The PDK used here is IHP SG13G2 with a modified .lib file: the timing, capacitance and power values were changed, while the .lef, .gds and wire RC files are unchanged. All results below are for the modified .lib, and differ from what the original PDK gives.

===== src/rtl/ltc_pkg.sv =====
// -----------------------------------------------------------------------------
// ltc_pkg
// Shared definitions for the LTC generator and reader. It holds the 80-bit
// word length, the forward-play sync word, the bit positions of the time
// fields inside the word, the frame-rate encoding, and the latched time
// record used by the reader.
// -----------------------------------------------------------------------------
package ltc_pkg;

   localparam int          FRAME_BITS = 80;
   localparam logic [15:0] SYNC_WORD  = 16'hBFFC;
   localparam int          SYNC_LSB   = 64;

   // LSB positions of each BCD field within the 80-bit word (bit 0 is sent first)
   localparam int FRM_U_LSB = 0;
   localparam int FRM_T_LSB = 8;
   localparam int DROP_BIT  = 10;
   localparam int SEC_U_LSB = 16;
   localparam int SEC_T_LSB = 24;
   localparam int MIN_U_LSB = 32;
   localparam int MIN_T_LSB = 40;
   localparam int HR_U_LSB  = 48;
   localparam int HR_T_LSB  = 56;

   typedef enum logic [1:0] {
      FPS_24   = 2'd0,
      FPS_25   = 2'd1,
      FPS_2997 = 2'd2,
      FPS_30   = 2'd3
   } ltc_rate_e;

   typedef struct packed {
      logic [5:0] hours;    // {tens[1:0], units[3:0]}
      logic [6:0] minutes;  // {tens[2:0], units[3:0]}
      logic [6:0] seconds;  // {tens[2:0], units[3:0]}
      logic [5:0] frames;   // {tens[1:0], units[3:0]}
      logic       drop;
   } ltc_time_t;

   function automatic logic is_sync(input logic [15:0] word);
      return word == SYNC_WORD;
   endfunction

endpackage


===== src/rtl/ltc_biphase_rx.sv =====
// -----------------------------------------------------------------------------
// ltc_biphase_rx
// Biphase-mark bit recovery. Synchronizes the raw line, measures the time
// between transitions and classifies each interval against an adaptive
// threshold derived from the last full-bit (zero) period.
// Ports:
//   clk, reset   system clock, synchronous active-high reset
//   ltc_i        raw asynchronous LTC line
//   bit_stb_o    one-cycle strobe: a bit was recovered this cycle
//   bit_val_o    value of the recovered bit (valid with bit_stb_o)
//   bit_err_o    one-cycle flag: glitch, illegal half-bit pair or timeout
// All three outputs are combinational so the caller can act on them at the
// same clock edge that updates the classifier state.
// -----------------------------------------------------------------------------
module ltc_biphase_rx #(
   parameter int CNT_W   = 16,
   parameter int BIT_NOM = 5000
) (
   input  logic clk,
   input  logic reset,
   input  logic ltc_i,
   output logic bit_stb_o,
   output logic bit_val_o,
   output logic bit_err_o
);

   localparam logic [CNT_W-1:0] PER_SEED = CNT_W'(BIT_NOM);

   logic             s1_q, s2_q, s3_q;
   logic [CNT_W-1:0] cnt_q, cnt_d;
   logic [CNT_W-1:0] per_q, per_d;
   logic             half_q, half_d;
   logic             to_fired_q, to_fired_d;

   logic             edge_det;
   logic [CNT_W-1:0] quarter, thr;
   logic             timeout;
   logic             stb, val, err;

   always_comb begin
      edge_det   = s2_q ^ s3_q;
      quarter    = per_q >> 2;
      thr        = per_q - quarter;
      // Compare one bit wider so 2*per cannot wrap
      timeout    = !edge_det && !to_fired_q && ({1'b0, cnt_q} >= {per_q, 1'b0});

      stb        = 1'b0;
      val        = 1'b0;
      err        = 1'b0;
      half_d     = half_q;
      per_d      = per_q;
      to_fired_d = to_fired_q;

      if (edge_det)
         cnt_d = CNT_W'(1);
      else if (cnt_q != {CNT_W{1'b1}})
         cnt_d = cnt_q + CNT_W'(1);
      else
         cnt_d = cnt_q;

      if (edge_det) begin
         to_fired_d = 1'b0;
         if (cnt_q < quarter) begin
            err = 1'b1;
         end else if (cnt_q >= thr) begin
            if (half_q) begin
               err = 1'b1;             // long interval after a lone half-bit
            end else begin
               stb   = 1'b1;
               val   = 1'b0;
               per_d = cnt_q;          // track the actual bit rate
            end
         end else if (!half_q) begin
            half_d = 1'b1;
         end else begin
            stb    = 1'b1;
            val    = 1'b1;
            half_d = 1'b0;
         end
      end else if (timeout) begin
         err        = 1'b1;
         to_fired_d = 1'b1;
      end

      if (err) begin
         half_d = 1'b0;
         per_d  = PER_SEED;
      end
   end

   always_ff @(posedge clk) begin
      if (reset) begin
         s1_q       <= 1'b0;
         s2_q       <= 1'b0;
         s3_q       <= 1'b0;
         cnt_q      <= '0;
         per_q      <= PER_SEED;
         half_q     <= 1'b0;
         to_fired_q <= 1'b0;
      end else begin
         s1_q       <= ltc_i;
         s2_q       <= s1_q;
         s3_q       <= s2_q;
         cnt_q      <= cnt_d;
         per_q      <= per_d;
         half_q     <= half_d;
         to_fired_q <= to_fired_d;
      end
   end

   assign bit_stb_o = stb;
   assign bit_val_o = val;
   assign bit_err_o = err;

endmodule


===== src/rtl/ltc_decoder.sv =====
// -----------------------------------------------------------------------------
// ltc_decoder
// SMPTE 12M LTC reader. Recovers bits from the biphase-mark line, frames
// 80-bit words on the sync word and latches the BCD time fields.
// Ports:
//   clk, reset    system clock, synchronous active-high reset
//   ltc_in        raw asynchronous LTC line
//   hours_bcd     {tens[1:0], units[3:0]}
//   minutes_bcd   {tens[2:0], units[3:0]}
//   seconds_bcd   {tens[2:0], units[3:0]}
//   frames_bcd    {tens[1:0], units[3:0]}
//   drop_frame    drop-frame flag of the last latched word
//   frame_valid   one-cycle pulse when a new word is latched
//   locked        last two syncs were exactly 80 bits apart
//   bit_err       one-cycle pulse on any line error
// -----------------------------------------------------------------------------
module ltc_decoder
   import ltc_pkg::*;
#(
   parameter int CNT_W   = 16,
   parameter int BIT_NOM = 5000
) (
   input  logic       clk,
   input  logic       reset,
   input  logic       ltc_in,
   output logic [5:0] hours_bcd,
   output logic [6:0] minutes_bcd,
   output logic [6:0] seconds_bcd,
   output logic [5:0] frames_bcd,
   output logic       drop_frame,
   output logic       frame_valid,
   output logic       locked,
   output logic       bit_err
);

   localparam logic [6:0] BITCNT_MAX = 7'd127;
   localparam logic [6:0] BITCNT_FRM = 7'(FRAME_BITS);

   logic                  rx_stb, rx_val, rx_err;
   logic [FRAME_BITS-1:0] sr_q, sr_d;
   logic [6:0]            bitcnt_q, bitcnt_d;
   logic                  chk_q;       // a bit was shifted in last cycle
   ltc_time_t             time_q, time_d;
   logic                  fv_q, fv_d;
   logic                  locked_q, locked_d;
   logic                  err_q;
   logic                  sync_hit;

   ltc_biphase_rx #(
      .CNT_W   (CNT_W),
      .BIT_NOM (BIT_NOM)
   ) u_rx (
      .clk       (clk),
      .reset     (reset),
      .ltc_i     (ltc_in),
      .bit_stb_o (rx_stb),
      .bit_val_o (rx_val),
      .bit_err_o (rx_err)
   );

   always_comb begin
      sr_d     = sr_q;
      bitcnt_d = bitcnt_q;
      locked_d = locked_q;
      time_d   = time_q;
      fv_d     = 1'b0;
      // Only look for the sync word right after a shift so a word is seen once
      sync_hit = chk_q && is_sync(sr_q[FRAME_BITS-1:SYNC_LSB]);

      if (rx_stb) begin
         sr_d = {rx_val, sr_q[FRAME_BITS-1:1]};
         if (bitcnt_q != BITCNT_MAX)
            bitcnt_d = bitcnt_q + 7'd1;
      end

      if (sync_hit) begin
         time_d.frames  = {sr_q[FRM_T_LSB +: 2], sr_q[FRM_U_LSB +: 4]};
         time_d.drop    = sr_q[DROP_BIT];
         time_d.seconds = {sr_q[SEC_T_LSB +: 3], sr_q[SEC_U_LSB +: 4]};
         time_d.minutes = {sr_q[MIN_T_LSB +: 3], sr_q[MIN_U_LSB +: 4]};
         time_d.hours   = {sr_q[HR_T_LSB +: 2],  sr_q[HR_U_LSB +: 4]};
         fv_d           = 1'b1;
         locked_d       = (bitcnt_q == BITCNT_FRM);
         bitcnt_d       = rx_stb ? 7'd1 : 7'd0;
      end

      if (bitcnt_q > BITCNT_FRM)
         locked_d = 1'b0;

      if (rx_err) begin
         bitcnt_d = '0;
         locked_d = 1'b0;
      end
   end

   always_ff @(posedge clk) begin
      if (reset) begin
         sr_q     <= '0;
         bitcnt_q <= '0;
         chk_q    <= 1'b0;
         time_q   <= '0;
         fv_q     <= 1'b0;
         locked_q <= 1'b0;
         err_q    <= 1'b0;
      end else begin
         sr_q     <= sr_d;
         bitcnt_q <= bitcnt_d;
         chk_q    <= rx_stb;
         time_q   <= time_d;
         fv_q     <= fv_d;
         locked_q <= locked_d;
         err_q    <= rx_err;
      end
   end

   assign hours_bcd   = time_q.hours;
   assign minutes_bcd = time_q.minutes;
   assign seconds_bcd = time_q.seconds;
   assign frames_bcd  = time_q.frames;
   assign drop_frame  = time_q.drop;
   assign frame_valid = fv_q;
   assign locked      = locked_q;
   assign bit_err     = err_q;

endmodule


===== config.mk =====
export PLATFORM = ihp-sg13g2
export DESIGN_NAME = ltc_decoder
export DESIGN_NICKNAME = d
export VERILOG_FILES = /design/src/rtl/ltc_pkg.sv /design/src/rtl/ltc_biphase_rx.sv /design/src/rtl/ltc_decoder.sv
export SDC_FILE = /design/constraint.sdc
export NUM_CORES = 1
export LEC_CHECK = 0
export BUFFER_PORTS_ARGS = -buffer_cell sg13g2_buf_1
export CAP_MARGIN = 20
export CELL_PAD_IN_SITES_DETAIL_PLACEMENT = 1
export CELL_PAD_IN_SITES_GLOBAL_PLACEMENT = 2
export CORE_MARGIN = 22
export CORE_UTILIZATION = 35
export CTS_CLUSTER_SIZE = 4
export DETAILED_ROUTE_END_ITERATION = 10
export LIB_FILES = /design/modified/sg13g2_stdcell_typ_1p20V_25C.lib
export PLACE_DENSITY_LB_ADDON = 0.25
export REMOVE_ABC_BUFFERS = 1
export SYNTH_ARGS = -nofsm -noshare
export SYNTH_HDL_FRONTEND = slang
export SYNTH_SLANG_ARGS = --single-unit

===== constraint.sdc =====
create_clock -name clk -period 3.3 [get_ports clk]
set_input_delay 0.165 -clock clk [delete_from_list [all_inputs] [get_ports clk]]
set_output_delay 0.165 -clock clk [all_outputs]
set_load 0.05 [all_outputs]

===== ihp-sg13g2_excerpts/config.mk =====
# Excerpt of ihp-sg13g2/config.mk
# The design's config.mk overrides what is set with ?=.
export DONT_USE_CELLS += \
sg13g2_lgcp_1 \
sg13g2_sighold \
sg13g2_slgcp_1 \
sg13g2_dfrbp_2
export IO_PLACER_V ?= Metal2
export IO_PLACER_H ?= Metal3
export MIN_ROUTING_LAYER    ?= Metal2
export MAX_ROUTING_LAYER    ?= Metal5

===== ihp-sg13g2_excerpts/tech.lef =====
# Excerpt of ihp-sg13g2/lef/sg13g2_tech.lef
LAYER Metal1
  TYPE ROUTING ;
  DIRECTION HORIZONTAL ;
  PITCH 0.42 ;
  WIDTH 0.16 ;
END Metal1
LAYER Metal2
  TYPE ROUTING ;
  DIRECTION VERTICAL ;
  PITCH 0.48 ;
  WIDTH 0.20 ;
END Metal2
LAYER Metal3
  TYPE ROUTING ;
  DIRECTION HORIZONTAL ;
  PITCH 0.42 ;
  WIDTH 0.20 ;
END Metal3
LAYER Metal4
  TYPE ROUTING ;
  DIRECTION VERTICAL ;
  PITCH 0.48 ;
  WIDTH 0.20 ;
END Metal4
LAYER Metal5
  TYPE ROUTING ;
  DIRECTION HORIZONTAL ;
  PITCH 0.42 ;
  WIDTH 0.20 ;
END Metal5
# Excerpt of ihp-sg13g2/lef/sg13g2_stdcell.lef
SITE CoreSite
  CLASS CORE ;
  SIZE 0.48 BY 3.78 ;
END CoreSite

===== ihp-sg13g2_excerpts/setRC.tcl =====
# Excerpt of ihp-sg13g2/setRC.tcl
# kohm/um and pF/um, for estimates until the routed wires are extracted.
set_layer_rc -layer Metal2 -resistance 2.53519E-03 -capacitance 1.69121E-04
set_layer_rc -layer Metal3 -resistance 1.54329E-03 -capacitance 1.82832E-04
set_layer_rc -layer Metal4 -resistance 6.31424E-04 -capacitance 1.66454E-04
set_layer_rc -layer Metal5 -resistance 6.84051E-04 -capacitance 8.57431E-05
set_wire_rc -signal -resistance 2.07259E-03 -capacitance 1.73072E-04
set_wire_rc -clock -resistance 2.48603E-03 -capacitance 1.44812E-04

===== ihp-sg13g2_excerpts/modified/cells.lib =====
/* modified .lib: these are not the original PDK's values */
/* Excerpt of the modified library that the flow read. Cells: for some kinds of gate, the type with
   the most instances after synthesis (run 1). Some cells of the worst setup path after layout (run
   1) are included. Some of that path's arcs have their delay table, with only the index points near
   the path's slews and loads. The other tables are samples, cut to their first index points.
   Everything else is left out. */
/* /design/modified/sg13g2_stdcell_typ_1p20V_25C.lib (modified) */
library (sg13g2_stdcell_typ_1p20V_25C) {
  delay_model : table_lookup;
  capacitive_load_unit (1,pf);
  leakage_power_unit : "1pW";
  time_unit : "1ns";
  voltage_unit : "1V";
  input_threshold_pct_fall : 50;
  input_threshold_pct_rise : 50;
  nom_voltage : 1.2;
  output_threshold_pct_fall : 50;
  output_threshold_pct_rise : 50;
  slew_lower_threshold_pct_fall : 20;
  slew_lower_threshold_pct_rise : 20;
  slew_upper_threshold_pct_fall : 80;
  slew_upper_threshold_pct_rise : 80;
  power_lut_template (POWER_7x7ds1) {
    variable_1 : input_transition_time;
    variable_2 : total_output_net_capacitance;
  }
  lu_table_template (TIMING_DELAY_7x7ds1) {
    variable_1 : input_net_transition;
    variable_2 : total_output_net_capacitance;
  }
  power_lut_template (passive_POWER_7x1ds1) {
    variable_1 : input_transition_time;
  }
  cell (sg13g2_a21oi_1) {
    area : 9.072;
    cell_leakage_power : 194.611;
    pin (Y) {
      direction : "output";
      function : "!((A1*A2)+B1)";
      timing () {
        related_pin : "A2";
        timing_sense : negative_unate;
        timing_type : combinational;
        cell_rise (TIMING_DELAY_7x7ds1) {
          index_1 ("0.0186, 0.0966");
          index_2 ("0.001, 0.0234");
          values ( \
            "0.0269233, 0.091361", \
            "0.040731, 0.107622" \
          );
        }
      }
      internal_power () {
        related_pin : "B1";
        rise_power (POWER_7x7ds1) {
          index_1 ("0.0186, 0.0966, 0.174");
          index_2 ("0.001, 0.0234");
          values ( \
            "0.00116853, 0.00140168", \
            "0.00113756, 0.00127201", \
            "0.0012178, 0.00123212" \
          );
        }
      }
    }
    pin (A1) {
      direction : "input";
      capacitance : 0.00259197;
    }
    pin (A2) {
      direction : "input";
      capacitance : 0.00262256;
    }
    pin (B1) {
      direction : "input";
      capacitance : 0.00247533;
    }
  }
  cell (sg13g2_and2_1) {
    area : 9.072;
    cell_leakage_power : 211.919;
    pin (X) {
      direction : "output";
      function : "(A*B)";
    }
    pin (A) {
      direction : "input";
      capacitance : 0.00282224;
    }
    pin (B) {
      direction : "input";
      capacitance : 0.00281509;
    }
  }
  cell (sg13g2_and3_1) {
    area : 12.7008;
    pin (X) {
      direction : "output";
      function : "(A*B*C)";
      timing () {
        related_pin : "C";
        timing_sense : positive_unate;
        timing_type : combinational;
        cell_fall (TIMING_DELAY_7x7ds1) {
          index_1 ("0.0966, 0.174");
          index_2 ("0.001, 0.0234, 0.039");
          values ( \
            "0.0946862, 0.14696, 0.178196", \
            "0.117631, 0.171114, 0.202423" \
          );
        }
      }
    }
    pin (A) {
      direction : "input";
      capacitance : 0.00281465;
    }
    pin (B) {
      direction : "input";
      capacitance : 0.002791;
    }
    pin (C) {
      direction : "input";
      capacitance : 0.00279995;
    }
  }
  cell (sg13g2_buf_1) {
    area : 7.2576;
    cell_leakage_power : 211.809;
    pin (X) {
      direction : "output";
      function : "A";
      timing () {
        related_pin : "A";
        timing_sense : positive_unate;
        timing_type : combinational;
        cell_rise (TIMING_DELAY_7x7ds1) {
          index_1 ("0.0186, 0.0966, 0.174");
          index_2 ("0.0234, 0.039");
          values ( \
            "0.0784142, 0.108046", \
            "0.101475, 0.131155", \
            "0.11613, 0.145753" \
          );
        }
      }
    }
    pin (A) {
      direction : "input";
      capacitance : 0.00199178;
    }
  }
  cell (sg13g2_dfrbpq_1) {
    area : 48.9888;
    cell_leakage_power : 1194.61;
    pin (Q) {
      direction : "output";
      function : "IQ";
      timing () {
        related_pin : "CLK";
        timing_sense : non_unate;
        timing_type : rising_edge;
        cell_rise (TIMING_DELAY_7x7ds1) {
          index_1 ("0.0186, 0.0966");
          index_2 ("0.001, 0.0234");
          values ( \
            "0.134428, 0.190538", \
            "0.166739, 0.223344" \
          );
        }
      }
    }
    pin (CLK) {
      direction : "input";
      capacitance : 0.00252041;
      internal_power () {
        rise_power (passive_POWER_7x1ds1) {
          index_1 ("0.0186, 0.0966, 0.174");
          values ( \
            "0.00894791, 0.00863501, 0.00865639" \
          );
        }
      }
    }
    pin (D) {
      direction : "input";
      capacitance : 0.00129185;
    }
    pin (RESET_B) {
      direction : "input";
      capacitance : 0.00462886;
    }
    ff (IQ,IQN) {
      clear : "RESET_B'";
      clocked_on : "CLK";
      next_state : "D";
    }
  }
  cell (sg13g2_inv_1) {
    area : 5.4432;
    cell_leakage_power : 83.7943;
    pin (Y) {
      direction : "output";
      function : "!(A)";
      timing () {
        related_pin : "A";
        timing_sense : negative_unate;
        timing_type : combinational;
        cell_rise (TIMING_DELAY_7x7ds1) {
          index_1 ("0.0186, 0.0966");
          index_2 ("0.001, 0.0234");
          values ( \
            "0.0113106, 0.0466933", \
            "0.0219084, 0.0700585" \
          );
        }
      }
    }
    pin (A) {
      direction : "input";
      capacitance : 0.00349829;
    }
  }
  cell (sg13g2_mux2_1) {
    area : 18.144;
    cell_leakage_power : 573.97;
    pin (X) {
      direction : "output";
      function : "(!S*A0)+(S*A1)";
      timing () {
        related_pin : "A0";
        timing_sense : positive_unate;
        timing_type : combinational;
        cell_rise (TIMING_DELAY_7x7ds1) {
          index_1 ("0.0186, 0.0966, 0.174");
          index_2 ("0.001, 0.0234");
          values ( \
            "0.0458799, 0.0868911", \
            "0.0665036, 0.107708", \
            "0.0805379, 0.122261" \
          );
        }
      }
    }
    pin (A0) {
      direction : "input";
      capacitance : 0.00269713;
    }
    pin (A1) {
      direction : "input";
      capacitance : 0.00279807;
    }
    pin (S) {
      direction : "input";
      capacitance : 0.0048988;
    }
  }
  cell (sg13g2_nand2_1) {
    area : 7.2576;
    cell_leakage_power : 141.367;
    pin (Y) {
      direction : "output";
      function : "!(A*B)";
    }
    pin (A) {
      direction : "input";
      capacitance : 0.00259734;
    }
    pin (B) {
      direction : "input";
      capacitance : 0.00268031;
    }
  }
  cell (sg13g2_nand3_1) {
    area : 9.072;
    pin (Y) {
      direction : "output";
      function : "!(A*B*C)";
      timing () {
        related_pin : "B";
        timing_sense : negative_unate;
        timing_type : combinational;
        cell_fall (TIMING_DELAY_7x7ds1) {
          index_1 ("0.0186, 0.0966");
          index_2 ("0.001, 0.0234");
          values ( \
            "0.0341215, 0.120732", \
            "0.0507526, 0.142762" \
          );
        }
      }
    }
    pin (A) {
      direction : "input";
      capacitance : 0.00259179;
    }
    pin (B) {
      direction : "input";
      capacitance : 0.00270854;
    }
    pin (C) {
      direction : "input";
      capacitance : 0.00268125;
    }
  }
  cell (sg13g2_nor2_1) {
    area : 7.2576;
    cell_leakage_power : 159.213;
    pin (Y) {
      direction : "output";
      function : "!(A+B)";
    }
    pin (A) {
      direction : "input";
      capacitance : 0.00291905;
    }
    pin (B) {
      direction : "input";
      capacitance : 0.0028023;
    }
  }
  cell (sg13g2_nor2b_1) {
    area : 9.072;
    pin (Y) {
      direction : "output";
      function : "!(A+!B_N)";
      timing () {
        related_pin : "B_N";
        timing_sense : positive_unate;
        timing_type : combinational;
        cell_rise (TIMING_DELAY_7x7ds1) {
          index_1 ("0.0186, 0.0966, 0.174, 0.3294");
          index_2 ("0.001, 0.0234, 0.039");
          values ( \
            "0.0481667, 0.136143, 0.196306", \
            "0.0706374, 0.15878, 0.219128", \
            "0.0850826, 0.173346, 0.233672", \
            "0.105632, 0.194429, 0.254895" \
          );
        }
      }
    }
    pin (A) {
      direction : "input";
      capacitance : 0.00280654;
    }
    pin (B_N) {
      direction : "input";
      capacitance : 0.00217529;
    }
  }
  cell (sg13g2_o21ai_1) {
    area : 9.072;
    cell_leakage_power : 286.206;
    pin (Y) {
      direction : "output";
      function : "!((A1+A2)*B1)";
      timing () {
        related_pin : "A1";
        timing_sense : negative_unate;
        timing_type : combinational;
        cell_rise (TIMING_DELAY_7x7ds1) {
          index_1 ("0.0186, 0.0966, 0.174");
          index_2 ("0.001, 0.0234");
          values ( \
            "0.046789, 0.156539", \
            "0.0667438, 0.179222", \
            "0.0797188, 0.198635" \
          );
        }
      }
      internal_power () {
        related_pin : "B1";
        rise_power (POWER_7x7ds1) {
          index_1 ("0.0186, 0.0966, 0.174");
          index_2 ("0.001, 0.0234, 0.039");
          values ( \
            "0.00141543, 0.00184466, 0.00183829", \
            "0.00128725, 0.0016474, 0.00167997", \
            "0.00141118, 0.0015265, 0.00164046" \
          );
        }
      }
    }
    pin (A1) {
      direction : "input";
      capacitance : 0.00364127;
    }
    pin (A2) {
      direction : "input";
      capacitance : 0.00360785;
    }
    pin (B1) {
      direction : "input";
      capacitance : 0.0034664;
    }
  }
  cell (sg13g2_or2_1) {
    area : 9.072;
    cell_leakage_power : 130.98;
    pin (X) {
      direction : "output";
      function : "(A+B)";
      timing () {
        related_pin : "A";
        timing_sense : positive_unate;
        timing_type : combinational;
        cell_rise (TIMING_DELAY_7x7ds1) {
          index_1 ("0.0186, 0.0966, 0.174");
          index_2 ("0.001, 0.0234");
          values ( \
            "0.038893, 0.0844153", \
            "0.064536, 0.110419", \
            "0.0810729, 0.127556" \
          );
        }
      }
    }
    pin (A) {
      direction : "input";
      capacitance : 0.00232062;
    }
    pin (B) {
      direction : "input";
      capacitance : 0.00215929;
    }
  }
  cell (sg13g2_tiehi) {
    area : 7.2576;
    cell_leakage_power : 146.907;
    pin (L_HI) {
      direction : "output";
      function : "1";
    }
  }
  cell (sg13g2_xnor2_1) {
    area : 14.5152;
    cell_leakage_power : 405.115;
    pin (Y) {
      direction : "output";
      function : "!(A^B)";
      timing () {
        related_pin : "A";
        timing_sense : non_unate;
        timing_type : combinational;
        cell_rise (TIMING_DELAY_7x7ds1) {
          index_1 ("0.0186, 0.0966");
          index_2 ("0.001, 0.0234");
          values ( \
            "0.0484125, 0.165909", \
            "0.0729246, 0.194539" \
          );
        }
      }
    }
    pin (A) {
      direction : "input";
      capacitance : 0.00545314;
    }
    pin (B) {
      direction : "input";
      capacitance : 0.00493566;
    }
  }
}

Results with the modified .lib:
* After elaboration in Yosys (flattened, before gate mapping)
Cells that the tools add are included.
** Word-level totals
- Bits of input ports :: 3
- Logic and storage cells :: 67
- Output and inout port bits :: 30
- Register bits after elaboration :: 155
** Cells by class
- Reductions and logical operators :: 14
- Magnitude comparators :: 4
- Muxes and demuxes :: 19
- Bitwise operators :: 4
- Add/subtract/negate cells :: 3
- Equal/unequal tests :: 4
** Operators with widths (count)
- 7-bit 2-to-1 mux :: 3
- 16-bit by 17-bit >= comparator with 1-bit output :: 1
- 16-bit by 1-bit adder with 16-bit output, second input constant :: 1
- 16-bit equality test, second input constant :: 1
- 16-bit >= comparator :: 1
- 16-bit by 14-bit < comparator with 1-bit output :: 1
- 1-bit 2-to-1 mux :: 16
- 16-bit != test, second input constant :: 1
- 16-bit by 14-bit subtractor with 16-bit output :: 1
- 7-bit by 1-bit adder with 7-bit output, second input constant :: 1
- 7-bit equality test, second input constant :: 1
- 7-bit greater-than comparator, second input constant :: 1
- 7-bit != test, second input constant :: 1
- 2-bit nonzero test :: 3
- 4-bit AND reduction :: 1
- 2-bit OR reduction :: 2
- 1-bit logical AND :: 3
- 1-bit NOT :: 3
- 3-bit AND reduction :: 1
- 3-bit OR reduction :: 1
- 1-bit zero test :: 2
- 2-bit AND reduction :: 1
- 1-bit bitwise XOR :: 1

* Logic depth before layout (Yosys ltp)
Gate-level depths: netlist (run 1).
- Word-level depth :: 7
- Mapped depth :: 18
- Depth with buffers taken out :: 12

* Cells and area by module
From an unflattened synthesis (run 1), not the netlist that was laid out.
** Second synthesis, totals
- Cell total of the unflattened synthesis :: 1229
- Area, all modules :: 17740.7 µm²
** By module, submodules not included
- ltc_decoder :: times used 1, cells each 529, area each 9503.8 µm², sequential area each 5780.7 µm²
- ltc_biphase_rx :: times used 1, cells each 700, area each 8236.9 µm², sequential area each 1812.6 µm²

* Worst setup path before layout (run 1)
OpenSTA, ideal clock, no wires.
- Path kind :: flip-flop to flip-flop
- From :: reg u_rx.per_q[1]
- To :: reg u_rx.per_q[9]
- Path buffers :: 4
- Stages on the path, launching flop included :: 17
- Arrival time :: 1.232 ns
- Required time :: 3.197 ns
- Clock period less this slack :: 1.335 ns
- Setup time :: 0.103 ns
- Path slack :: 1.965 ns
- Cells stage by stage :: dfrbpq_1 buf_16 nand2_2 a22oi_1 buf_4 or4_1 nand4_1 and4_2 nor3_1 o21ai_1 and4_2 a21o_1 a21o_1 buf_8 buf_4 nor2_1 or4_1
** On the way
- Cells in the longest elaborated chain, start to end :: 6
- Elaborated cells on any way between the ends :: 10
- Those cells by class :: add/sub: 1; order compare: 2; mux: 4; reduce/logical: 3
** RTL lines
- start, declared :: RTL line ltc_biphase_rx.sv:31 : logic [CNT_W-1:0] per_q, per_d;
- start signal, assigned :: RTL line ltc_biphase_rx.sv:105 : per_q <= per_d;
- 16-bit by 14-bit subtractor with 16-bit output :: RTL line ltc_biphase_rx.sv:43 : thr = per_q - quarter;
- 16-bit >= comparator :: RTL line ltc_biphase_rx.sv:65 : end else if (cnt_q >= thr) begin
- 1-bit 2-to-1 mux :: RTL line ltc_biphase_rx.sv:65
- 1-bit 2-to-1 mux :: RTL line ltc_biphase_rx.sv:63 : if (cnt_q < quarter) begin
- 1-bit 2-to-1 mux :: RTL line ltc_biphase_rx.sv:61 : if (edge_det) begin
- 2-bit OR reduction (no line)
Parallel ways exist; a longest one is shown, timed or not.
A chain may end at the register's enable or synchronous reset.

* Worst setup path after layout (run 1)
- From :: reg u_rx.per_q[9]
- To :: reg sr_q[23]
** On the way
- Cells in the longest elaborated chain, start to end :: 5
- Elaborated cells on any way between the ends :: 6
- Those cells by class :: add/sub: 1; order compare: 2; mux: 3
** RTL lines
- 16-bit by 14-bit subtractor with 16-bit output :: RTL line ltc_biphase_rx.sv:43
- 16-bit >= comparator :: RTL line ltc_biphase_rx.sv:65
- 1-bit 2-to-1 mux :: RTL line ltc_biphase_rx.sv:65
- 1-bit 2-to-1 mux (*) :: RTL line ltc_biphase_rx.sv:63
- 1-bit 2-to-1 mux (*) :: RTL line ltc_biphase_rx.sv:61
- end signal, assigned :: RTL line ltc_decoder.sv:106 : sr_q <= sr_d;
- end, declared :: RTL line ltc_decoder.sv:40 : logic [FRAME_BITS-1:0] sr_q, sr_d;
Every way passes the cells marked *; elsewhere a longest branch is shown, timed or not.

* Cells and area after synthesis (run 1), for the excerpt's cell types
** Instances and area
- dfrbpq_1 :: count 155, area of all instances 7593.3 µm²
- a21oi_1 :: count 149, area of all instances 1351.7 µm²
- nand2_1 :: count 119, area of all instances 863.7 µm²
- o21ai_1 :: count 114, area of all instances 1034.2 µm²
- nand3_1 :: count 104, area of all instances 943.5 µm²
- nor2_1 :: count 64, area of all instances 464.5 µm²
- buf_1 :: count 50, area of all instances 362.9 µm²
- inv_1 :: count 36, area of all instances 196.0 µm²
- xnor2_1 :: count 23, area of all instances 333.8 µm²
- and2_1 :: count 20, area of all instances 181.4 µm²
- nor2b_1 :: count 19, area of all instances 172.4 µm²
- mux2_1 :: count 17, area of all instances 308.4 µm²
- or2_1 :: count 9, area of all instances 81.6 µm²
- and3_1 :: count 5, area of all instances 63.5 µm²
- tiehi :: count 1, area of all instances 7.3 µm²
- types not in the excerpt (24) :: count 248, area of all instances 3143.7 µm²
- total :: count 1133, area of all instances 17101.9 µm²

* Slew, load and delay along the final worst setup path (run 1)
Extracted parasitics: loads include the wires, and delays are computed at the effective capacitance, not at the whole load.
** Start of the path
- Path kind :: flip-flop to flip-flop
- Clock arrival at the launching flip-flop :: 0.2241 ns
** Arcs
- dfrbpq_1 :: pins CLK to Q, edges rise to rise, input wire delay 0.0000 ns, input slew 0.0213 ns, fanout 4, load 0.0150 pF, arc delay 0.1705 ns, arrival at the output 0.3946 ns
- buf_1 :: pins A to X, edges rise to rise, input wire delay 0.0003 ns, input slew 0.0596 ns, fanout 8, load 0.0360 pF, arc delay 0.1140 ns, arrival at the output 0.5089 ns
- buf_1 :: pins A to X, edges rise to rise, input wire delay 0.0008 ns, input slew 0.1034 ns, fanout 7, load 0.0355 pF, arc delay 0.1254 ns, arrival at the output 0.6350 ns
- nor2b_1 :: pins B_N to Y, edges rise to rise, input wire delay 0.0002 ns, input slew 0.1022 ns, fanout 3, load 0.0119 pF, arc delay 0.1146 ns, arrival at the output 0.7499 ns
- a21o_1 :: pins B1 to X, edges rise to rise, input wire delay 0.0001 ns, input slew 0.0806 ns, fanout 1, load 0.0040 pF, arc delay 0.0436 ns, arrival at the output 0.7935 ns
- a21oi_1 :: pins B1 to Y, edges rise to fall, input wire delay 0.0000 ns, input slew 0.0162 ns, fanout 4, load 0.0226 pF, arc delay 0.0347 ns, arrival at the output 0.8282 ns
- o21ai_1 :: pins A1 to Y, edges fall to rise, input wire delay 0.0004 ns, input slew 0.0721 ns, fanout 1, load 0.0085 pF, arc delay 0.0978 ns, arrival at the output 0.9264 ns
- a21o_1 :: pins A1 to X, edges rise to rise, input wire delay 0.0002 ns, input slew 0.0825 ns, fanout 1, load 0.0043 pF, arc delay 0.0591 ns, arrival at the output 0.9857 ns
- nand4_1 :: pins C to Y, edges rise to fall, input wire delay 0.0000 ns, input slew 0.0166 ns, fanout 2, load 0.0132 pF, arc delay 0.1122 ns, arrival at the output 1.0979 ns
- o21ai_1 :: pins A2 to Y, edges fall to rise, input wire delay 0.0002 ns, input slew 0.1114 ns, fanout 1, load 0.0051 pF, arc delay 0.0857 ns, arrival at the output 1.1838 ns
- nand2b_1 :: pins B to Y, edges rise to fall, input wire delay 0.0001 ns, input slew 0.0675 ns, fanout 7, load 0.0397 pF, arc delay 0.1415 ns, arrival at the output 1.3254 ns
- and3_1 :: pins C to X, edges fall to fall, input wire delay 0.0011 ns, input slew 0.1494 ns, fanout 2, load 0.0101 pF, arc delay 0.1317 ns, arrival at the output 1.4582 ns
- a21oi_2 :: pins A2 to Y, edges fall to rise, input wire delay 0.0001 ns, input slew 0.0389 ns, fanout 5, load 0.0264 pF, arc delay 0.0654 ns, arrival at the output 1.5237 ns
- buf_1 :: pins A to X, edges rise to rise, input wire delay 0.0002 ns, input slew 0.0645 ns, fanout 7, load 0.0373 pF, arc delay 0.1177 ns, arrival at the output 1.6416 ns
- buf_1 :: pins A to X, edges rise to rise, input wire delay 0.0012 ns, input slew 0.1072 ns, fanout 7, load 0.0324 pF, arc delay 0.1204 ns, arrival at the output 1.7631 ns
- buf_1 :: pins A to X, edges rise to rise, input wire delay 0.0003 ns, input slew 0.0937 ns, fanout 7, load 0.0356 pF, arc delay 0.1233 ns, arrival at the output 1.8867 ns
- buf_1 :: pins A to X, edges rise to rise, input wire delay 0.0006 ns, input slew 0.1024 ns, fanout 7, load 0.0350 pF, arc delay 0.1243 ns, arrival at the output 2.0117 ns
- buf_1 :: pins A to X, edges rise to rise, input wire delay 0.0003 ns, input slew 0.1007 ns, fanout 6, load 0.0257 pF, arc delay 0.1063 ns, arrival at the output 2.1182 ns
- nand3_1 :: pins B to Y, edges rise to fall, input wire delay 0.0003 ns, input slew 0.0755 ns, fanout 1, load 0.0045 pF, arc delay 0.0602 ns, arrival at the output 2.1788 ns
- a21oi_1 :: pins A2 to Y, edges fall to rise, input wire delay 0.0000 ns, input slew 0.0417 ns, fanout 1, load 0.0033 pF, arc delay 0.0378 ns, arrival at the output 2.2166 ns
** End of the path
- Arrival time :: 2.2166 ns
- Required time :: 3.4253 ns
- Path slack :: 1.2087 ns

Results with the modified .lib:
==> results of run 1 <==
==> through the flow <==
| step | instances | area, µm² | total power, µW |
|---|---|---|---|
| after CTS | 1376 | 19500 | 3560 |
| after detailed placement | 1322 | 18000 | 2140 |
| final | 1376 | 19500 | 3520 |
| after global routing | 1376 | 19500 | 3660 |
| after floorplan | 1172 | 16900 | 2110 |
| after global placement | 1322 | 18000 | 2140 |
==> layout make-up <==
type,count,share of cell area
timing repair buffer,150,0.0557
tie,155,0.0576
sequential,155,0.389
clock buffer,54,0.0793
inverter,36,0.0100
multi-input combinational,826,0.409
==> power by group through the flow <==
stage               Clock, µW  Sequential (µW)  Combinational, µW
global route             1510             2070               75.8
global placement            0             2080               61.8
floorplan                   0             2080               31.7
finish                   1390             2070               63.8
detailed placement          0             2080               62.3
CTS                      1430             2070               62.6
==> cells in the mapped netlist (3+ instances only) <==
cell | n | share of area
a21o_1 | 15 | 0.011
nand3_1 | 104 | 0.055
mux2_1 | 17 | 0.018
inv_1 | 36 | 0.011
xnor2_1 | 23 | 0.020
buf_1 | 50 | 0.021
nand3b_1 | 6 | 0.0045
and2_1 | 20 | 0.011
a221oi_1 | 18 | 0.015
or4_1 | 8 | 0.0068
a22oi_1 | 18 | 0.011
dfrbpq_1 | 155 | 0.44
nor2_1 | 64 | 0.027
buf_4 | 20 | 0.017
nor3_1 | 21 | 0.011
or2_1 | 9 | 0.0048
nor2b_2 | 3 | 0.0022
a21oi_2 | 4 | 0.0034
nor2b_1 | 19 | 0.010
nand4_1 | 17 | 0.011
nor4_1 | 16 | 0.010
and3_1 | 5 | 0.0037
a21oi_1 | 149 | 0.079
xor2_1 | 5 | 0.0042
and4_1 | 5 | 0.0042
buf_8 | 15 | 0.021
buf_2 | 29 | 0.015
nor3_2 | 10 | 0.0095
o21ai_1 | 114 | 0.060
nand2_1 | 119 | 0.051
nand2b_1 | 26 | 0.014
or3_1 | 3 | 0.0022
==> kinds of logic (layout without fill, tap and decap cells) <==
| logic type | Yosys count | count (layout) | synth area share |
|---|---|---|---|
| XOR/XNOR | 28 | 28 | 0.0238 |
| AND/OR/NAND/NOR | 463 | 463 | 0.245 |
| AO/OA/AOI/OAI | 318 | 318 | 0.181 |
| flip-flops | 155 | 155 | 0.444 |
| other | 1 | 155 | 0.000424 |
| multiplexers | 17 | 17 | 0.0180 |
| buffers and inverters | 151 | 240 | 0.0884 |
==> state kept, by name, summed over array words and instances, names as in the netlist, 6 cells and up <==
register / flops
frames_bcd: 6
sr_q: 80
minutes_bcd: 7
bitcnt_q: 7
u_rx.cnt_q: 16
seconds_bcd: 7
hours_bcd: 6
u_rx.per_q: 16
==> how the worst max path moves through the flow <==
stage	to	slack [ns]	startpoint	cells after the start
global placement	sr_q[56]$_SDFFE_PP0P_	1.25	u_rx.per_q[2]$_SDFFE_PP0P_	19
finish	sr_q[23]$_SDFFE_PP0P_	1.21	u_rx.per_q[9]$_SDFFE_PP1P_	19
global route	sr_q[39]$_SDFFE_PP0P_	1.02	u_rx.per_q[2]$_SDFFE_PP0P_	19
CTS	sr_q[23]$_SDFFE_PP0P_	1.21	u_rx.per_q[9]$_SDFFE_PP1P_	19
detailed placement	sr_q[23]$_SDFFE_PP0P_	1.23	u_rx.per_q[9]$_SDFFE_PP1P_	19
floorplan	u_rx.per_q[3]$_SDFFE_PP1P_	1.47	u_rx.per_q[7]$_SDFFE_PP1P_	12
==> critical path, delay by kind of cell (launching register included) <==
kind | cells | cell delay [ns]
AOI/OAI and AO/OA | 7 | 0.43
and+or+nand+nor | 5 | 0.55
DFF | 1 | 0.17
buffers and inverters | 7 | 0.83
==> metal layers <==
layer   global-route usage  part of all wire  wire (µm)
Metal3               0.117              0.46      16900
Metal5                   0           0.00014          5
Metal2               0.170              0.53      19500
Metal4                   0             0.011        389
==> reports/metrics.yaml, run 1 <==
floorplan:
  die_y_um: 265
  ioPinCount: 33
  die_area_um2: 70300
  core_area_um2: 48400
  rows: 58
  taps: 0
  die_w_um: 265
  initial_utilization: 0.353
cts:
  post_cts_resized: 0
  clk_path_buf_depth: 3
  htreeDepth: 5
  post-cts-setup-buffers: 0
  clk_pin_slew_worst_paths_ns: 0.02
  cts_buffers: 49
  cts_tree: "built"
  cts_sinks: 155
  clk_latency_ns: 0.23
  cts-root-buf: "buf_8"
  postCtsHoldBufs: 0
drt:
  antenna_left: 0
  vias: 8320
  routedWlPerCell_um: 26.7
  dr.pass1.iters: 4
  viasPerCell: 6.05
  wirelength_um: 36800
  remaining_drc_errors: 0
  drt-initial-drc-count: 340
sta:
  relSlewSlack: 0.825
  drv_fanout: 1
  post-route-period-util: 0.634
  worst_pin_slew_ns: 0.438
  fmax_mhz: 478
  hold_violations: 0
  fin_tns_setup_ns: 0
  final.setup_skew_ns: 0.0124
  rsz0062_at_grt: "false"
  setup_viol: 0
  whs_ns: 0.0438
  final_max_slew_viol_count: 0
  period_needed_ns: 2.09
  final.setup.worst_slack_ns: 1.21
min_path:
  hp-start: "ltc_in"
  hp-class: "in -> reg"
  whs_path_depth: 2
  holdPathEnd: "u_rx.s1_q$_SDFF_PP0_"
outcome:
  outcome: "complete, but fails checks"
  violations: "max-fanout violations"
critical_path:
  r2r_end: "sr_q[23]$_SDFFE_PP0P_"
  regToRegStartpoint: "u_rx.per_q[9]$_SDFFE_PP1P_"
  path_common_cell: "buf_1"
  arrival_ns: 2.22
  reg2reg_depth: 19
  cp-start-kind: "flop"
  end_kind: "flop"
  critPathMaxFanout: 8
  critical_path_class: "reg -> reg"
  critical_path_required_ns: 3.43
  path_cells: "buf_1 -> buf_1 -> nor2b_1 -> a21o_1 -> a21oi_1 -> o21ai_1 -> a21o_1 -> nand4_1 -> o21ai_1 -> nand2b_1 -> and3_1 -> a21oi_2 -> buf_1 -> buf_1 -> buf_1 -> buf_1 -> buf_1 -> nand3_1 -> a21oi_1"
  cpPeakStageDelay_ns: 0.17
  timing.critical_path.slowest_stage_cell: "dfrbpq_1"
  reg2reg_slack_ns: 1.21
yosys:
  synth_cells: 1133
  synth_cell_type_count: 39
  synthFlopType: "dfrbpq_1"
  yosysSeqAreaShare: 0.444
  yosys_warnings: 1
  synth_area_um2: 17100
  ys_ff_latch: 155
  syn_avg_cell_area_um2: 15.1
global_route:
  antenna_found_initial: 0
  first_global_vias: 8991
  grtUsageTotal: 0.0703
  grt_pass1_wl_um: 58700
  globalRoute.totalOverflow: 0
  grt_max_degree: 17
power_and_ir_drop:
  swShare: 0.191
  p_clk_frac: 0.395
  seqPwrFrac: 0.587
  p_leak_uw: 4.34
  vdd_drop_max_mv: 2.84
  switchingPower_uw: 674
  intPower_uw: 2850
  power_density_nw_per_um2: 180
  comb_power_share: 0.018
final_layout:
  fill_cells: 3479
  final-seq-area_um2: 7590
  fin_nets: 1376
  diodes: 0
  final_layout_size_suffix_gt1_frac: 0.0574
  multiInputGateArea_um2: 7990
  final_cell_mix: "dfrbpq_1, tiehi, buf_1, a21oi_1, nand2_1"
  area_growth_pct: 14.3
  fin_util: 0.404
flow_run:
  maxCapViolations: 0
placed_design:
  place_congestion: 0.473
  hpwl_um: 27800
  portBuffers: 32
  dp_slack_ns: 1.23
No activity file was read; power rests on OpenSTA's default activity.
==> run 2: changes to the inputs <==
--- a/config.mk
+++ b/config.mk
@@ -5,6 +5,7 @@
 export SDC_FILE = /design/constraint.sdc
 export NUM_CORES = 1
 export LEC_CHECK = 0
+export ABC_AREA = 1
 export BUFFER_PORTS_ARGS = -buffer_cell sg13g2_buf_1
 export CAP_MARGIN = 20
 export CELL_PAD_IN_SITES_DETAIL_PLACEMENT = 1
==> constraint.sdc (replaced) <==
create_clock -name clk -period 1.8 [get_ports clk]
set_input_delay 0.09 -clock clk [delete_from_list [all_inputs] [get_ports clk]]
set_output_delay 0.09 -clock clk [all_outputs]
set_load 0.05 [all_outputs]
Results with the modified .lib:
==> run 2 against run 1 <==
Global-route usage is 1.3 points lower; cell count is 7.8% lower; clock power is 79% higher; combinational power is 66% higher; sequential cell count stayed put; wire length is 30% lower; the flow still finishes with violations (max-fanout violations); sequential share of layout area is 4.1 points higher; critical path type unchanged; total power is 81% higher; register-to-register slack worse by 0.94 ns; cell area is 9.6% lower.
==> reports/metrics.yaml, run 2 <==
power_and_ir_drop:
  vdd_drop_max_mv: 6.68  # was 2.84 mV
  power_density_nw_per_um2: 361  # was 180 nW/µm²
  p_leak_uw: 3.66  # was 4.34 µW
floorplan:
  die_w_um: 251  # was 265 µm
  ioPinCount: 33  # unchanged
  core_area_um2: 42100  # was 48400 µm²
  taps: 0  # unchanged
  rows: 54  # was 58
  die_y_um: 251  # was 265 µm
  initial_utilization: 0.356  # was 0.353
  die_area_um2: 63000  # was 70300 µm²
placed_design:
  portBuffers: 32  # unchanged
  place_congestion: 0.479  # was 0.473
  hpwl_um: 19800  # was 27800 µm
  dp_cells: 1213  # was 1322
drt:
  drt-initial-drc-count: 210  # was 340
  antenna_left: 0  # unchanged
  routedWlPerCell_um: 20.2  # was 26.7 µm
  dr.pass1.iters: 4  # unchanged
  viasPerCell: 5.25  # was 6.05
  remaining_drc_errors: 0  # unchanged
  vias: 6663  # was 8320
  wirelength_um: 25600  # was 36800 µm
critical_path:
  end_kind: "flop"  # unchanged
  cp-start-kind: "flop"  # unchanged
  timing.critical_path.slowest_stage_cell: "dfrbpq_1"  # unchanged
  arrival_ns: 1.65  # was 2.22 ns
  critPathMaxFanout: 8  # unchanged
  critical_path_class: "reg -> reg"  # unchanged
  reg2reg_depth: 30  # was 19
  critical_path_required_ns: 1.92  # was 3.43 ns
  path_common_cell: "a21oi_2"  # was buf_1
  cpPeakStageDelay_ns: 0.22  # was 0.17 ns
yosys:
  syn_avg_cell_area_um2: 14.8  # was 15.1 µm²
  yosysTopAreaCell: "dfrbpq_1"  # unchanged
  synthFlopType: "dfrbpq_1"  # unchanged
  synth_xor_area_frac: 0.00388  # was 0.0238
  synth_area_um2: 15000  # was 17100 µm²
  synthSimpleGateAreaFrac: 0.157  # was 0.245
  synth_top_area_frac: 0.507  # was 0.444
  synth_comb_area_leader: "compound AO/OA/AOI/OAI gates"  # was simple AND/OR/NAND/NOR gates
  synth_cells: 1014  # was 1133
  synth_most_common_cell: "inv_1"  # was dfrbpq_1
  synth_commonest_cells: "inv_1, a21oi_1, dfrbpq_1"  # was dfrbpq_1, a21oi_1, nand2_1
  yosys_warnings: 1  # unchanged
  ys_ff_latch: 155  # unchanged
  yosysSeqAreaShare: 0.507  # was 0.444
  synthMuxAreaShare: 0  # was 0.0180
  synth_compound_area_frac: 0.213  # was 0.181
  synth_area_leaders: "dfrbpq_1, a21oi_1, o21ai_1"  # unchanged
  synth_cell_type_count: 31  # was 39
global_route:
  globalRoute.totalOverflow: 0  # unchanged
  grtUsageTotal: 0.0575  # was 0.0703
  antenna_found_initial: 0  # unchanged
  grt_pass1_wl_um: 43900  # was 58700 µm
  first_global_vias: 7433  # was 8991
  grt_max_degree: 17  # unchanged
  grt-busiest-layer: "Metal2"  # unchanged
  grt_util_metal3: 0.0886  # was 0.117
  metal4_usage: 0  # unchanged
  grtUsagemetal2: 0.148  # was 0.170
cts:
  clk_pin_slew_worst_paths_ns: 0.02  # about the same
  cts-root-buf: "buf_8"  # unchanged
  htreeDepth: 5  # unchanged
  clk_path_buf_depth: 3  # unchanged
  cts_buffers: 49  # unchanged
  clk_latency_ns: 0.23  # about the same
  cts_sinks: 155  # unchanged
  cts_tree: "built"  # unchanged
  post_cts_resized: 0  # unchanged
  post-cts-setup-buffers: 0  # unchanged
sta:
  drv_fanout: 1  # unchanged
  hold_violations: 0  # unchanged
  period_needed_ns: 1.53  # was 2.09 ns
  worst_pin_slew_ns: 0.291  # was 0.438 ns
  rsz0062_at_grt: "false"  # unchanged
  post-route-period-util: 0.848  # was 0.634
  fmax_mhz: 655  # was 478 MHz
  fin_tns_setup_ns: 0  # unchanged
  relSlewSlack: 0.884  # was 0.825
  final.setup_skew_ns: 0.00554  # was 0.0124 ns
  setup_viol: 0  # unchanged
  final_max_slew_viol_count: 0  # unchanged
final_layout:
  area_growth_pct: 17.9  # was 14.3%
  diodes: 0  # unchanged
  largest_reg_flops: 80  # unchanged
  max_flop_register: "sr_q"  # unchanged
  fin_util: 0.419  # was 0.404
  fin_nets: 1268  # was 1376
  reg_top3: "sr_q (80), u_rx.cnt_q (16), u_rx.per_q (16)"  # unchanged
  layout_commonest_cell: "inv_1"
  final_layout_size_suffix_gt1_frac: 0.0962  # was 0.0574
  finalNonFillerCells: 1268  # was 1376
  final_cell_mix: "inv_1, a21oi_1, dfrbpq_1, tiehi, o21ai_1"  # was dfrbpq_1, tiehi, buf_1, a21oi_1, nand2_1
flow_run:
  maxCapViolations: 0  # unchanged
outcome:
  violations: "max-fanout violations"  # unchanged
  outcome: "complete, but fails checks"  # unchanged
min_path:
  hp-class: "in -> reg"  # unchanged
  whs_path_depth: 4  # was 2
==> run 2: cell types whose count changed after synthesis, sizes merged, moves of 16 or more <==
cell | previous run | this run
inv | 36 | 186
nand3 | 104 | 15
nor2 | 64 | 130
buf | 115 | 56
nand2 | 121 | 81
a21oi | 153 | 191
and2 | 21 | 1
nand2b | 27 | 7
xnor2 | 23 | 4
mux2 | 17 | 0
nand4 | 17 | 1
==> run 2: metrics by stage <==
| step | hold slack, ns | area [µm²] | power (µW) | setup slack [ns] |
|---|---|---|---|---|
| finish | 0.0365 | 17700 | 6380 | 0.273 |
| global route | 0.0185 | 17700 | 6630 | 0.0723 |
| CTS | 0.0194 | 17700 | 6450 | 0.241 |
| detailed placement | 0.202 | 16100 | 3910 | 0.248 |
| global placement | 0.192 | 16100 | 3910 | 0.292 |
| floorplan | 0.127 | 15400 | 3880 | -0.113 |
==> run 2: cell type report <==
cell class / count / area (µm²)
timing repair buffer: 102 / 758
sequential: 155 / 7590
inverter: 186 / 1030
multi-input combinational: 616 / 5600
fill: 3029 / 24500
tie: 155 / 1120
clock buffer: 54 / 1550
==> run 2: routing by layer <==
layer	vias to the layer above	routed length [µm]
Metal2	2857	14700
Metal1	3765	-
Metal5	-	17
Metal3	39	10700
Metal4	2	188
==> run 2: critical path, delay by kind of cell (launching register included) <==
kind | cells | cell delay (ns)
AOI/OAI and AO/OA | 11 | 0.48
and+or+nand+nor | 12 | 0.38
buffers and inverters | 7 | 0.35
DFF | 1 | 0.22
==> run 2: cells by family after synthesis <==
group | after synthesis
simple gates | 285
buf+inv | 242
other cells | 1
compound gates | 327
flops | 155
xor+xnor | 4
==> run 2: timing repair <==
| item | 4_1_cts | 5_1_grt |
|---|---|---|
| endpoints found under the hold margin | 1 | 0 |
| endpoints found under the setup margin | 0 | 0 |
| hold buffers | 1 | 0 |
==> run 2: path summary, 6_finish.rpt <==
check	slack (ns)	to	start
setup / recovery	0.27	sr_q[10]$_SDFFE_PP0P_	u_rx.per_q[3]$_SDFFE_PP1P_
hold / removal	0.04	bitcnt_q[0]$_SDFFE_PP0P_	reset
setup reg to reg	0.27	sr_q[10]$_SDFFE_PP0P_	u_rx.per_q[3]$_SDFFE_PP1P_
hold reg to reg	0.20	u_rx.s2_q$_SDFF_PP0_	u_rx.s1_q$_SDFF_PP0_
==> run 2: power by group <==
group | switching [µW] | total, µW | internal [µW]
clock | 1070 | 2490 | 1420
sequential | 4.53 | 3790 | 3780
combinational | 94.6 | 106 | 11.4
==> run 3: changes to the inputs <==
==> constraint.sdc (replaced) <==
create_clock -name clk -period 1.5 [get_ports clk]
set_input_delay 0.075 -clock clk [delete_from_list [all_inputs] [get_ports clk]]
set_output_delay 0.075 -clock clk [all_outputs]
set_load 0.05 [all_outputs]
Results with the modified .lib:
==> run 3 against run 2 <==
The flow still finishes with violations (max-fanout violations); worst hold slack better by 0.17 ns; sequential share of layout area is 0.94 points lower; total power is 20% higher; register-to-register slack worse by 0.12 ns; first-iteration DRC count is 21% higher; fmax is 13% higher; cell area is 2.3% higher; sequential power is 20% higher; cell count is 1.2% higher; sequential cell count stayed put; non-clock buffer count is 15 higher; largest cell class unchanged; largest power group unchanged.
==> reports/metrics.yaml, run 3 (synthesis results as in run 2) <==
sta:
  final.setup_skew_ns: 0.0127  # was 0.00554 ns
  drv_fanout: 1  # unchanged
  period_needed_ns: 1.35  # was 1.53 ns
  post-route-period-util: 0.899  # was 0.848
  hold_violations: 0  # unchanged
  setup_viol: 0  # unchanged
  rsz0062_at_grt: "true"  # was false
  worst_pin_slew_ns: 0.262  # was 0.291 ns
  final_max_slew_viol_count: 0  # unchanged
  whs_ns: 0.204  # was 0.0365 ns
  relSlewSlack: 0.895  # was 0.884
  fmax_mhz: 741  # was 655 MHz
drt:
  viasPerCell: 5.27  # was 5.25
  metal2_length_um: 14700  # about the same
  wirelength_um: 26000  # was 25600 µm
  antenna_left: 0  # unchanged
  drt-initial-drc-count: 255  # was 210
  metal4WireLength_um: 165  # was 188 µm
  routedWlPerCell_um: 20.2  # about the same
  dr.pass1.iters: 4  # unchanged
  vias: 6767  # was 6663
  remaining_drc_errors: 0  # unchanged
  wl_metal3_um: 11100  # was 10700 µm
floorplan:
  die_area_um2: 63000  # unchanged
  ioPinCount: 33  # unchanged
  taps: 0  # unchanged
  die_y_um: 251  # unchanged
  core_area_um2: 42100  # unchanged
  initial_utilization: 0.356  # unchanged
  rows: 54  # unchanged
  die_w_um: 251  # unchanged
min_path:
  hp-start: "u_rx.s1_q$_SDFF_PP0_"  # was reset
  holdPathEnd: "u_rx.s2_q$_SDFF_PP0_"  # was bitcnt_q[0]$_SDFFE_PP0P_
  hp-class: "reg -> reg"  # was in -> reg
  whs_path_depth: 1  # was 4
critical_path:
  reg2reg_slack_ns: 0.15  # was 0.27 ns
  critPathMaxFanout: 8  # unchanged
  reg2reg_depth: 29  # was 30
  r2r_end: "sr_q[23]$_SDFFE_PP0P_"  # was sr_q[10]$_SDFFE_PP0P_
  critical_path_class: "reg -> reg"  # unchanged
  timing.critical_path.slowest_stage_cell: "dfrbpq_2"  # was dfrbpq_1
  arrival_ns: 1.48  # was 1.65 ns
  end_kind: "flop"  # unchanged
  cpPeakStageDelay_ns: 0.19  # was 0.22 ns
  critical_path_required_ns: 1.63  # was 1.92 ns
  cp-start-kind: "flop"  # unchanged
  path_common_cell: "a21oi_2"  # unchanged
  regToRegStartpoint: "u_rx.per_q[3]$_SDFFE_PP1P_"  # unchanged
final_layout:
  largest_reg_flops: 80  # unchanged
  diodes: 0  # unchanged
  max_flop_register: "sr_q"  # unchanged
  reg_top3: "sr_q (80), u_rx.cnt_q (16), u_rx.per_q (16)"  # unchanged
  multiInputGateArea_um2: 5620  # was 5600 µm²
  fill_cells: 2991  # was 3029
  final_cell_mix: "inv_1, a21oi_1, tiehi, dfrbpq_1, o21ai_1"  # was inv_1, a21oi_1, dfrbpq_1, tiehi, o21ai_1
  final-seq-area_um2: 7600  # was 7590 µm²
  fin_nets: 1283  # was 1268
  layout_commonest_cell: "inv_1"  # unchanged
  area_growth_pct: 20.6  # was 17.9%
  finish.instance_area_um2: 18100  # was 17700 µm²
  final_layout_size_suffix_gt1_frac: 0.126  # was 0.0962
power_and_ir_drop:
  switchingPower_uw: 1420  # was 1170 µW
  p_clk_frac: 0.391  # was 0.390
  intPower_uw: 6260  # was 5210 µW
  power_density_nw_per_um2: 425  # was 361 nW/µm²
  seqPwrFrac: 0.592  # was 0.594
  swShare: 0.184  # was 0.183
  vdd_drop_max_mv: 8.79  # was 6.68 mV
  comb_power_share: 0.017  # about the same
  p_leak_uw: 3.62  # was 3.66 µW
global_route:
  first_global_vias: 7353  # was 7433
  globalRoute.totalOverflow: 0  # unchanged
  grt_pass1_wl_um: 43500  # was 43900 µm
  grtUsageTotal: 0.0573  # was 0.0575
  grt_max_degree: 17  # unchanged
  antenna_found_initial: 0  # unchanged
cts:
  cts_buffers: 49  # unchanged
  htreeDepth: 5  # unchanged
  cts_sinks: 155  # unchanged
  cts_tree: "built"  # unchanged
  cts-root-buf: "buf_8"  # unchanged
  clk_path_buf_depth: 3  # unchanged
  clk_pin_slew_worst_paths_ns: 0.02  # about the same
  clk_latency_ns: 0.23  # about the same
placed_design:
  portBuffers: 32  # unchanged
  placed_cell_area_um2: 16300  # was 16100 µm²
  place_congestion: 0.478  # was 0.479
  hpwl_um: 19800  # about the same
outcome:
  violations: "max-fanout violations"  # unchanged
  outcome: "complete, but fails checks"  # unchanged
flow_run:
  maxCapViolations: 0  # unchanged
## run 3: layout make-up
type                       count  area share
tie                          155      0.0622
clock buffer                  54      0.0857
timing repair buffer         117      0.0631
sequential                   155       0.420
inverter                     186      0.0572
multi-input combinational    616       0.311
## run 3: critical path: cells and delay by family, from the launching register on
family                 cells  cell delay (ns)
and+or+nand+nor           11             0.42
AOI/OAI and AO/OA         11             0.40
buffers and inverters      7             0.26
DFF                        1             0.19
## run 3: timing repair
action,CTS,global route
endpoints found under the hold margin,4,0
gates resized for setup,0,38
setup buffers,0,4
endpoints found under the setup margin,0,90
hold buffers,3,0
## run 3: through the flow
step / utilization / power (µW) / setup WS, ns / setup TNS, ns / cells
final: 0.429 / 7680 / 0.151 / 0 / 1283
after global routing: 0.429 / 7970 / -0.00508 / -0.00508 / 1283
after CTS: 0.424 / 7760 / 0.0443 / 0 / 1279
after detailed placement: 0.386 / 4700 / 0.0604 / 0 / 1222
after global placement: 0.386 / 4700 / 0.0867 / 0 / 1222
after floorplan: - / 4650 / -0.413 / -32.08 / 1112
## run 3: power by group through the flow
stage	Clock (µW)	Combinational [µW]	Sequential, µW
2_1_floorplan	0	80.6	4570
3_3_place_gp	0	129	4570
3_5_place_dp	0	128	4570
4_1_cts	3080	132	4540
5_1_grt	3270	160	4540
6_report	3000	134	4550
## run 3: worst max-delay path by stage
stage / start / slack [ns] / cells after the start / end
after floorplan: u_rx.per_q[3]$_SDFFE_PP1P_ / -0.41 / 26 / bitcnt_q[0]$_SDFFE_PP0P_
after global placement: u_rx.per_q[3]$_SDFFE_PP1P_ / 0.09 / 29 / sr_q[24]$_SDFFE_PP0P_
after detailed placement: u_rx.per_q[3]$_SDFFE_PP1P_ / 0.06 / 30 / sr_q[74]$_SDFFE_PP0P_
after CTS: u_rx.per_q[3]$_SDFFE_PP1P_ / 0.04 / 30 / sr_q[74]$_SDFFE_PP0P_
after global routing: u_rx.per_q[3]$_SDFFE_PP1P_ / -0.005 / 29 / sr_q[70]$_SDFFE_PP0P_
final: u_rx.per_q[3]$_SDFFE_PP1P_ / 0.15 / 29 / sr_q[23]$_SDFFE_PP0P_
## run 3: routing by layer
layer   vias to the layer above  part of all wire  GRT usage
Metal5                        -                 0          0
Metal4                        0            0.0064          0
Metal3                       37              0.43     0.0907
Metal2                     2940              0.57      0.144
Metal1                     3790                 -          -
